===== src/rtl/bitserial_logic_ctrl.sv =====
// Bit-serial bitwise-logic sequencer.
// Drives a shared external 1-bit logic cell one operand bit per cycle,
// LSB first, and assembles the cell's answers into a WIDTH-bit result.
// The controller never evaluates AND/OR/XOR/NOR itself; every result bit
// is taken from cell_rez.

module bitserial_logic_ctrl #(
    parameter int WIDTH = 32
) (
    input  logic             clk,
    input  logic             rst_n,
    input  logic             start,
    input  logic [1:0]       op,
    input  logic [WIDTH-1:0] a,
    input  logic [WIDTH-1:0] b,
    input  logic             abort,
    output logic             cell_a,
    output logic             cell_b,
    output logic [1:0]       cell_sel,
    input  logic             cell_rez,
    output logic             busy,
    output logic             done,
    output logic [WIDTH-1:0] result,
    output logic             zero
);

    // Bit-index width, derived from WIDTH.
    localparam int CW = (WIDTH > 1) ? $clog2(WIDTH) : 1;

    typedef enum logic [1:0] {
        S_IDLE,
        S_RUN,
        S_DONE
    } state_t;

    state_t           state;
    state_t           state_nx;
    logic [CW-1:0]    idx;
    logic [WIDTH-1:0] a_reg;
    logic [WIDTH-1:0] b_reg;
    logic [1:0]       op_reg;
    logic [WIDTH-1:0] shift;
    logic [WIDTH-1:0] shift_nx;
    logic             last_bit;

    // Incoming cell answer enters at the MSB; after WIDTH steps the first
    // (LSB) answer has travelled down to bit 0.
    assign shift_nx = {cell_rez, shift[WIDTH-1:1]};
    assign last_bit = (idx == CW'(WIDTH - 1));

    // State register.
    // NOTE: sequential state is updated with non-blocking assignments so all
    // registers sample the pre-edge values, independent of block ordering.
    always_ff @(posedge clk or negedge rst_n) begin
        if (!rst_n) begin
            state <= S_IDLE;
        end else begin
            state <= state_nx;
        end
    end

    // Next-state and control outputs.
    // NOTE: every signal driven here gets a default first, so no path through
    // the case can leave it unassigned and infer a latch.
    always_comb begin
        state_nx = state;
        busy     = 1'b0;
        done     = 1'b0;
        cell_a   = 1'b0;
        cell_b   = 1'b0;
        unique case (state)
            S_IDLE: begin
                // start wins over abort here; abort only cancels RUN.
                if (start) begin
                    state_nx = S_RUN;
                end
            end
            S_RUN: begin
                busy   = 1'b1;
                cell_a = a_reg[idx];
                cell_b = b_reg[idx];
                if (abort) begin
                    state_nx = S_IDLE;
                end else if (last_bit) begin
                    state_nx = S_DONE;
                end
            end
            S_DONE: begin
                busy     = 1'b1;
                done     = 1'b1;
                state_nx = S_IDLE;
            end
            default: begin
                state_nx = S_IDLE;
            end
        endcase
    end

    // The cell sees the operation latched at start, never the live op input.
    assign cell_sel = op_reg;

    // Operand capture, bit stepping and result assembly.
    // NOTE: every datapath register is reset, so result/zero have defined
    // values before the first operation and after a mid-operation reset.
    always_ff @(posedge clk or negedge rst_n) begin
        if (!rst_n) begin
            idx    <= '0;
            a_reg  <= '0;
            b_reg  <= '0;
            op_reg <= 2'b00;
            shift  <= '0;
            result <= '0;
            zero   <= 1'b1;
        end else begin
            unique case (state)
                S_IDLE: begin
                    if (start) begin
                        a_reg  <= a;
                        b_reg  <= b;
                        op_reg <= op;
                        idx    <= '0;
                        shift  <= '0;
                    end
                end
                S_RUN: begin
                    if (!abort) begin
                        shift <= shift_nx;
                        if (last_bit) begin
                            // Park the index at 0 rather than stepping past WIDTH-1.
                            idx    <= '0;
                            result <= shift_nx;
                            zero   <= (shift_nx == '0);
                        end else begin
                            idx <= idx + CW'(1);
                        end
                    end
                end
                default: begin
                end
            endcase
        end
    end

endmodule

===== config.mk =====
export PLATFORM = ihp-sg13g2
export DESIGN_NAME = bitserial_logic_ctrl
export DESIGN_NICKNAME = d
export VERILOG_FILES = /design/src/rtl/bitserial_logic_ctrl.sv
export SDC_FILE = /design/constraint.sdc
export NUM_CORES = 1
export LEC_CHECK = 0
export ABC_AREA = 1
export ABC_CLOCK_PERIOD_IN_PS = 1400
export BUFFER_PORTS_ARGS = -buffer_cell sg13g2_buf_2
export CAP_MARGIN = 10
export CORE_ASPECT_RATIO = 2
export CORE_UTILIZATION = 60
export CTS_BUF_LIST = sg13g2_buf_16
export CTS_CLUSTER_DIAMETER = 100
export DETAILED_ROUTE_END_ITERATION = 8
export HOLD_SLACK_MARGIN = 0.05
export PLACE_DENSITY = 0.87
export SYNTH_ARGS = -nofsm -noshare
export SYNTH_HDL_FRONTEND = slang
export SYNTH_SLANG_ARGS = --single-unit

===== constraint.sdc =====
create_clock -name clk -period 1.4 [get_ports clk]
set_input_delay 0.14 -clock clk [delete_from_list [all_inputs] [get_ports clk]]
set_output_delay 0.14 -clock clk [all_outputs]
set_load 0.005 [all_outputs]

---- Word level (Yosys, flattened, before mapping) ----
Cells that the tools add are included.
storage, ports and cells
  output and inout bits ................... 39
  input port bits ......................... 71
  flip-flop bits (word level) ............. 138
  word-level logic and storage cells ...... 44
operators by class
  $add $sub $neg .......................... 1
  reductions and logical operators ........ 8
  equal/unequal tests ..................... 6
  multiplexer cells ....................... 19
  bitwise gates (word level) .............. 1
  order comparisons ....................... 1
operator list
  operator                                                    count
  two-way mux 32 bit                                          2
  one-hot mux 32 bit (2 select lines)                         1
  zero test 32 bit                                            1
  two-way mux 5 bit                                           3
  binary-select mux 1 bit (select 5 bit)                      2
  one-hot mux 5 bit (2 select lines)                          1
  less-than comparator 5 x 6 -> 1 bit, second input constant  1
  two-way mux 1 bit                                           6
  two-way mux 2 bit                                           3
  AND reduction 3 bit                                         2
  adder 5 x 1 -> 5 bit, second input constant                 1
  == test 5 bit, second input constant                        1
  inequality test 2 bit, second input constant                2
  one-hot mux 2 bit (2 select lines)                          1
  AND reduction 2 bit                                         2
  inequality test 3 bit, second input constant                1
  == test 2 x 1 -> 1 bit, second input constant               1
  == test 2 bit, second input constant                        1
  zero test 2 bit                                             1
  nonzero test 2 bit                                          1
  OR reduction 2 bit                                          1
  NOT 1 bit                                                   1

---- Longest topological paths before layout ----
Gate-level depths: netlist of run 1.
  depth in word-level cells ............... 4
  mapped depth ............................ 11
  gate-level depth less buffers ........... 10

---- Least setup slack after synthesis of run 1 ----
OpenSTA, ideal clock, no wires.
  kind .................................... register to register
  start point ............................. reg idx[3]
  end point ............................... reg result[11]
  cell stages (with the launch flop) ...... 9
  clock period less this slack ............ 0.996 ns
  data arrival time ....................... 0.874 ns
  data required time ...................... 1.278 ns
  slack ................................... 0.404 ns
  path buffers ............................ 1
  setup time .............................. 0.122 ns
  cells stage by stage .................... dfrbpq_1 > inv_1 > nor3_2 > nand2_2 > nor2_2 > inv_8 > buf_8 > nand2_1 > o21ai_1
between the ends
  word-level cells in the longest chain between the ends .. 2
RTL lines
  item                           RTL line  text
  start, declared                38        logic [CW-1:0] idx;
  start signal, assigned         134       idx <= idx + CW'(1);
  == test 5 bit                  49        assign last_bit = (idx == CW'(WIDTH - 1));
  AND reduction 3 bit (no line)  --
  end signal, assigned           131       result <= shift_nx;
  end, declared                  23        output logic [WIDTH-1:0] result,
No other way between the ends.
A chain may end at the register's enable or synchronous reset.

---- Final worst setup path of run 1 ----
  start point ............................. reg idx[2]
  end point ............................... out cell_a
between the ends
  word-level cells in the longest chain between the ends .. 3
RTL lines
  item                                     RTL line  text
  binary-select mux 1 bit (select 5 bit)   80        cell_a = a_reg[idx];
  two-way mux 1 bit (not written as such)  80
  two-way mux 1 bit                        71        unique case (state)
  end, declared                            17        output logic cell_a,
No other way between the ends. The select of a mux whose other input is x is not followed.

==> flow_summary.toml, run 1 <==
[run_status]
status = "finished, violations left"
violations = "fanout limit, setup timing"

[cells_and_area]
diodes = 0
multi_input_area_mm2 = 0.00375
drive_gt1_share_pct = 26.6
syn2layout_area_growth_pct = 46.9
layout_common_cells = "dfrbpq_1, buf_2, nand2_1"
regArea_mm2 = 0.00672
nets = 982
final_cells = 918
fillerInstances = 378
final_common_cell = "dfrbpq_1"

[sta]
rsz0062_at_grt = "true"
drv_slew = 0
skew_ns = 0.0131
hold_ws_ns = 0.0704
post-route-period-util_pct = 116
final-setup-viol-count = 34
hold_violations = 0
tns_ns = -2.57
worst_pin_slew_ns = 0.402
max_freq_ghz = 0.614
drv_fanout = 1
fin_ws_ns = -0.228
slew_headroom_pct = 84.0
finalCriticalPeriod_ns = 1.63

[worst_hold_path]
whs_path_depth = 2
hold_class = "in2reg"

[placed_design]
dp_cells = 778
numPortBuffers = 109
place_hpwl_mm = 17.5
gp_congestion = 0.512
dp_slack_ns = 0.119

[power]
power.total_uw = 15800
p_leak_uw = 0.320
p_per_area_mw_per_mm2 = 956
ir_drop_v = 0.0134

[die]
io_pins = 110
row_count = 50
die_area_mm2 = 0.0301
die_w_um = 132
core_area_mm2 = 0.0181
start_util_pct = 61.9
die_y_um = 228
taps = 0

[logic_synthesis]
syn-num-nets = 693
syn_inst = 622
synth_seq_area_share_pct = 59.8
avgSynthCellArea_um2 = 18.0
ys_ff_latch = 137
synth.distinct_cells = 24
yosys_warnings = 1
synth_area_mm2 = 0.0112

[route]
vias_per_cell = 7.13
firstDrtPassIters = 4
via_count = 6546
drtIter0Drc = 714
wl_mm = 36.1
drc = 0
wl_per_cell_um = 39.3
ant_nets = 0

[critical_path]
startpoint_type = "flip-flop"
end_kind = "primary output"
arrival_ns = 1.49
required_ns = 1.26
worstPathMaxFanout = 5
path_class = "reg2out"
r2r_cells = 11

[clock_tree]
cts_tree = "built"
cts_max_level = 5
cts_root_buffer = "buf_16"
cts_max_path_buffers = 3
cts_buffers = 49
clk_latency_ns = 0.29
path_clk_slew_ns = 0.02
clock_sinks = 137

[global_route]
grt_max_degree = 17
grt-ovfl-total = 0
grt_pass1_wl_mm = 45.7
grt_usage_pct = 14.1
antenna_found_initial = 0
grt_pass1_vias = 5815

[job]
maxCapViolCount = 0
## report_power, final
part / total [uW] / internal, uW / switching, uW
clock network: 6990 / 5090 / 1900
logic: 2580 / 1140 / 1440
registers: 6200 / 5910 / 289
## final timing paths
kind | start | end | slack (ns)
max reg2reg | idx[0] | zero | -0.13
min reg2reg | result[5] | result[5] | 0.29
max in group asynchronous | rst_n | a_reg[7] | 0.71
max | idx[2] | cell_a | -0.23
min | b[6] | b_reg[6] | 0.07
min in group asynchronous | rst_n | shift[10] | 0.12
## logic make-up (layout without fill, tap and decap cells)
| kind of cell | Yosys count | in the layout | synth area share [%] |
|---|---|---|---|
| buf+inv | 103 | 399 | 7.83 |
| flops | 137 | 137 | 59.8 |
| mux | 45 | 45 | 7.28 |
| compound gates | 117 | 117 | 9.47 |
| simple gates | 220 | 220 | 15.6 |
## synthesized netlist by cell type (all sizes together)
master,number,area share [%]
nor2b,4,0.32
a22oi,1,0.097
nand2,145,9.5
o21ai,99,8.0
nand3,29,2.3
nor4,8,0.78
inv,68,3.4
nor2,15,1.0
dfrbpq,137,60
nand4,2,0.19
nand3b,1,0.11
nand2b,12,0.97
nor3,4,0.39
mux2,45,7.3
a21oi,17,1.4
buf,35,4.4
## final cells by class
type	count	area share, %
inverter	68	2.42
timing repair buffer	273	20.3
multi-input combinational	382	22.7
sequential	137	40.8
clock inverter	9	0.297
clock buffer	49	13.5
## per-stage QoR
step | area, um2 | utilization [%]
2_1_floorplan | 11200 | -
3_3_place_gp | 12300 | 68.0
3_5_place_dp | 12300 | 68.0
5_1_grt | 16500 | 90.8
4_1_cts | 15800 | 87.2
6_report | 16500 | 90.8
## layer usage
layer	vias up	global-route usage (%)	routed length (um)
Metal2	3098	42.1	18300
Metal4	6	2.50	6120
Metal1	2742	-	-
Metal5	-	0	32
Metal3	700	15.7	11700
## critical path, cell delays in order (launching register included)
cell	delay, ns
dfrbpq_2	0.27
buf_8	0.12
buf_2	0.09
nand2_1	0.10
a21oi_1	0.12
nor2_1	0.09
nand2_2	0.06
nand2_1	0.06
nand3_1	0.06
nand2_1	0.08
nor2b_2	0.07
buf_2	0.09
## what timing repair did
item                                   CTS  global route
hold buffers                            57             0
gates resized for setup                 48            65
setup endpoints to repair                2            28
setup buffers                            6            21
endpoints found under the hold margin   57             0
pin swaps                               13            19
No activity file was read; power rests on OpenSTA's default activity.
==> run 2: changes to the inputs <==
--- a/config.mk
+++ b/config.mk
@@ -10,6 +10,7 @@
 export BUFFER_PORTS_ARGS = -buffer_cell sg13g2_buf_2
 export CAP_MARGIN = 10
 export CORE_ASPECT_RATIO = 2
+export CORE_MARGIN = 20
 export CORE_UTILIZATION = 60
 export CTS_BUF_LIST = sg13g2_buf_16
 export CTS_CLUSTER_DIAMETER = 100
==> run 2 against run 1 <==
  * The run still ends with fanout limit, setup timing unresolved
  * Routed wire length increased by 5.0%
  * Total power grew 1.8%
  * Clock skew increased by 0.0037 ns
  * Clock-buffer cell count unchanged
  * Via count is 3.9% higher
  * Sequential share of layout area rose by 0.47 points
  * Final cell count increased by 0.44%
  * Critical path type unchanged
  * Critical endpoint is now cell_b
==> flow_summary.toml, run 2 (same netlist as run 1, synthesis figures left out) <==
[run_status]
status = "finished, violations left"
violations = "fanout limit, setup timing"

[power]
ir_drop_v = 0.00997
p_leak_uw = 0.333
power.total_uw = 16000
p_per_area_mw_per_mm2 = 985

[cells_and_area]
final_common_cell = "dfrbpq_1"
syn2layout_area_growth_pct = 45.2
design_area_mm2 = 0.0163
fillerInstances = 404
drive_gt1_share_pct = 26.7
layout_common_cells = "dfrbpq_1, nand2_1, buf_2"
diodes = 0
nets = 986

[critical_path]
required_ns = 1.26
cp_top_family = "simple AND/OR/NAND/NOR gates"
slowest_stage = "dfrbpq_2"
arrival_ns = 1.63
path_class = "reg2out"
worstPathBufferInverterCount = 3
cpPeakStageDelay_ns = 0.23
startpoint_type = "flip-flop"
path_cells = "buf_8, buf_8, nand2_1, nand3_1, nand2_1, nor2b_1, a21oi_1, nand2_1, nand2_2, nor2_2, buf_2"
crit_top_cell = "nand2_1"
worstPathMaxFanout = 8
end_kind = "primary output"

[sta]
fin_ws_ns = -0.373
post-route-period-util_pct = 127
slew_headroom_pct = 88.8
drv_fanout = 1
worst_pin_slew_ns = 0.281
drv_slew = 0
rsz0062_at_grt = "true"
max_freq_ghz = 0.564
finalCriticalPeriod_ns = 1.77
hold_violations = 0
final-setup-viol-count = 35
skew_ns = 0.0168
tns_ns = -3.51

[clock_tree]
cts_root_buffer = "buf_16"
clk_latency_ns = 0.29
cts_max_path_buffers = 3
clock_sinks = 137
cts_tree = "built"
cts_max_level = 5
cts_buffers = 49
path_clk_slew_ns = 0.02

[global_route]
grt_max_degree = 17
antenna_found_initial = 0
grt_pass1_vias = 6094
grt-ovfl-total = 0
grt_pass1_wl_mm = 48.7
grt_usage_pct = 14.3

[route]
firstDrtPassIters = 4
vias_per_cell = 7.38
wl_mm = 37.9
via_count = 6800
wl_per_cell_um = 41.1
ant_nets = 0
drc = 0
drtIter0Drc = 839

[placed_design]
gp_congestion = 0.518
placed_area_mm2 = 0.0124
numPortBuffers = 109
place_hpwl_mm = 17.8

[die]
row_count = 50
io_pins = 110
taps = 0
start_util_pct = 61.5
die_area_mm2 = 0.0319
die_w_um = 137
die_y_um = 233
core_area_mm2 = 0.0182

[job]
maxCapViolCount = 0

[worst_hold_path]
hold_class = "in2reg"
==> run 2: per-layer routing <==
metal	wire (um)	track usage [%]	share of wire, %	vias up
Metal1	-	-	-	2741
Metal2	18500	39.1	49	3342
Metal3	13000	17.3	34	701
Metal4	6320	3.12	17	16
Metal5	76	0.0234	0.20	-
==> run 2: worst reg2reg max path, delay by kind of cell (launching register included) <==
| family | cells | stage delay (ns) |
|---|---|---|
| AOI/OAI and AO/OA | 1 | 0.11 |
| buffers and inverters | 5 | 0.52 |
| DFF | 1 | 0.22 |
| and+or+nand+nor | 4 | 0.55 |
==> run 2: layout make-up <==
cell class | count | area, um2 | area share [%]
sequential | 137 | 6720 | 41.2
clock inverter | 9 | 49.0 | 0.301
multi-input combinational | 382 | 3760 | 23.0
timing repair buffer | 277 | 3150 | 19.4
inverter | 68 | 397 | 2.44
clock buffer | 49 | 2220 | 13.6
==> run 2: path summary, 6_finish.rpt <==
check / from / endpoint / slack (ns) / cells past startpoint
worst min-delay path: b[29] / b_reg[29] / 0.08 / 2
max in group asynchronous: rst_n / a_reg[18] / 0.66 / 3
worst min register to register: result[21] / result[21] / 0.29 / 2
worst max register to register: idx[0] / result[13] / -0.16 / 10
worst max-delay path: idx[2] / cell_b / -0.37 / 11
min in group asynchronous: rst_n / result[3] / 0.24 / 2
==> run 2: power by group <==
group	switching, uW	internal [uW]
combinational	1680	1240
clock	1860	5080
sequential	265	5910
total	3810	12200
==> run 2: metrics by stage <==
stage          hold WS [ns]  instances  util, %  worst slack [ns]
2_1_floorplan         0.237        622        -             0.404
3_3_place_gp          0.278        784     68.1             0.182
3_5_place_dp          0.281        784     68.1             0.122
4_1_cts              0.0539        908     87.1           -0.0687
5_1_grt              0.0425        922     89.4            -0.418
6_report             0.0770        922     89.4            -0.373
==> run 2: timing repair <==
item / in CTS / in global routing
resized for setup: 40 / 53
endpoints found under the setup margin: 2 / 35
hold buffers: 60 / 1
pin swaps: 7 / 20
hold endpoints to repair: 60 / 1
setup buffers: 7 / 13
==> run 3: changes to the inputs <==
--- a/config.mk
+++ b/config.mk
@@ -17,6 +17,7 @@
 export DETAILED_ROUTE_END_ITERATION = 8
 export HOLD_SLACK_MARGIN = 0.05
 export PLACE_DENSITY = 0.87
+export REMOVE_ABC_BUFFERS = 1
 export SYNTH_ARGS = -nofsm -noshare
 export SYNTH_HDL_FRONTEND = slang
 export SYNTH_SLANG_ARGS = --single-unit
==> run 3 against run 2 <==
  * The flow still finishes with violations (fanout limit, setup timing)
  * Cell area down 3.0%
  * First-iteration DRC count decreased by 43%
  * Clock power down 2%
  * Maximum frequency increased by 19%
  * Die area is the same
  * Sequential share of layout area increased by 1.3 points
  * Sequential power about the same
  * Largest cell class unchanged
  * Highest routed layer unchanged
==> flow_summary.toml, run 3 (same netlist as run 1, synthesis figures left out) <==
[cells_and_area]
final_util_pct = 86.7
drive_gt1_share_pct = 24.2
layout_common_cells = "nand2_1, dfrbpq_1, buf_2"
nets = 960
multi_input_area_mm2 = 0.00370
fillerInstances = 486
diodes = 0
design_area_mm2 = 0.0158
syn2layout_area_growth_pct = 40.9
regArea_mm2 = 0.00672
final_common_cell = "nand2_1"

[power]
p_sw_uw = 3090
p_per_area_mw_per_mm2 = 959
ir_drop_v = 0.00858
power.clock.fraction_pct = 44.9
p_int_uw = 12100
power_frac_seq_pct = 40.5
swShare_pct = 20.4
p_leak_uw = 0.342
comb_power_share_pct = 14.6

[critical_path]
startpoint = "idx[2]"
worstPathMaxFanout = 6
end_kind = "primary output"
arrival_ns = 1.35
path_class = "reg2out"
required_ns = 1.26
startpoint_type = "flip-flop"
endpoint = "cell_b"
regToRegStartpoint = "state[0]"
r2r_cells = 7
reg2reg_setup_slack_ns = 0.08
rr_endpoint = "a_reg[1]"

[route]
drc = 0
firstDrtPassIters = 5
ant_nets = 0
wl_metal4_mm = 2.17
wl_mm = 26.8
drtIter0Drc = 479
via_count = 5586
drt-metal2-wl_mm = 14.8
dr_wl_metal3_mm = 9.88
vias_per_cell = 6.23
wl_per_cell_um = 30.0

[clock_tree]
cts_tree = "built"
cts_max_path_buffers = 3
clk_latency_ns = 0.29
cts_max_level = 5
clock_sinks = 137
cts_buffers = 49
cts_root_buffer = "buf_16"
path_clk_slew_ns = 0.02

[global_route]
antenna_found_initial = 0
grt-ovfl-total = 0
grt_max_degree = 17
grt_usage_pct = 11.3
grt_pass1_wl_mm = 39.6
grt_pass1_vias = 5437

[placed_design]
numPortBuffers = 109
gp_congestion = 0.541
placed_area_mm2 = 0.0124
place_hpwl_mm = 17.0
dp_slack_ns = 0.0646

[die]
taps = 0
die_area_mm2 = 0.0319
die_y_um = 233
die_w_um = 137
start_util_pct = 61.5
io_pins = 110
core_area_mm2 = 0.0182
row_count = 50

[sta]
slew_headroom_pct = 90.0
skew_ns = 0.00845
hold_violations = 0
final-setup-viol-count = 2
max_freq_ghz = 0.669
drv_slew = 0
drv_fanout = 1
hold_ws_ns = 0.0620
post-route-period-util_pct = 107
rsz0062_at_grt = "true"
finalCriticalPeriod_ns = 1.49
fin_ws_ns = -0.0939
worst_pin_slew_ns = 0.251

[run_status]
status = "finished, violations left"
violations = "fanout limit, setup timing"

[job]
maxCapViolCount = 0

[worst_hold_path]
hold_class = "in2reg"
==> run 3: final cells by class <==
| cell class | count | share of cell area [%] |
|---|---|---|
| Sequential cell | 137 | 42.5 |
| Timing Repair Buffer | 251 | 17.2 |
| Multi-Input combinational cell | 382 | 23.4 |
| Inverter | 68 | 2.51 |
| Clock inverter | 9 | 0.310 |
| Clock buffer | 49 | 14.1 |
==> run 3: through the flow <==
step	setup TNS (ns)	cells	total power (uW)
floorplan	-334.52	587	7170
global placement	0	783	7670
detailed placement	0	784	7730
CTS	-0.0142	891	14900
global route	-0.344	896	15600
finish	-0.119	896	15200
==> run 3: routing by layer <==
metal | share of wire, % | track usage (%)
Metal5 | 0.034 | 0
Metal2 | 55 | 32.1
Metal3 | 37 | 14.5
Metal4 | 8.1 | 0.342
==> run 3: power groups by stage <==
stage | Combinational [uW] | Clock, uW | Sequential (uW)
global route | 2400 | 7000 | 6180
finish | 2220 | 6800 | 6140
detailed placement | 1610 | 0 | 6120
floorplan | 1040 | 0 | 6130
CTS | 2010 | 6790 | 6130
global placement | 1560 | 0 | 6100
==> run 3: worst max-delay path, stage by stage (launching register included) <==
cell	delay, ns
dfrbpq_2	0.24
buf_8	0.11
buf_8	0.08
nand2_1	0.07
o21ai_1	0.06
a21oi_1	0.11
nand2_1	0.08
a21oi_2	0.07
nand2_1	0.05
nand2_1	0.05
nor2_1	0.07
buf_2	0.09
==> run 3: worst min path at each step <==
stage,from,end,slack [ns],cells after the start
floorplan,rst_n,a_reg[0],0.24,0
global placement,result[8],result[8],0.28,2
detailed placement,result[26],result[26],0.28,2
CTS,b[30],b_reg[30],0.05,2
global route,b[18],b_reg[18],0.04,2
finish,op[0],cell_sel[0],0.06,2
==> run 3: repair_timing <==
| item | CTS | global route |
|---|---|---|
| setup buffers | 5 | 2 |
| setup endpoints to repair | 2 | 30 |
| pin swaps | 9 | 8 |
| hold buffers | 44 | 4 |
| hold endpoints to repair | 44 | 4 |
| resized for setup | 42 | 18 |
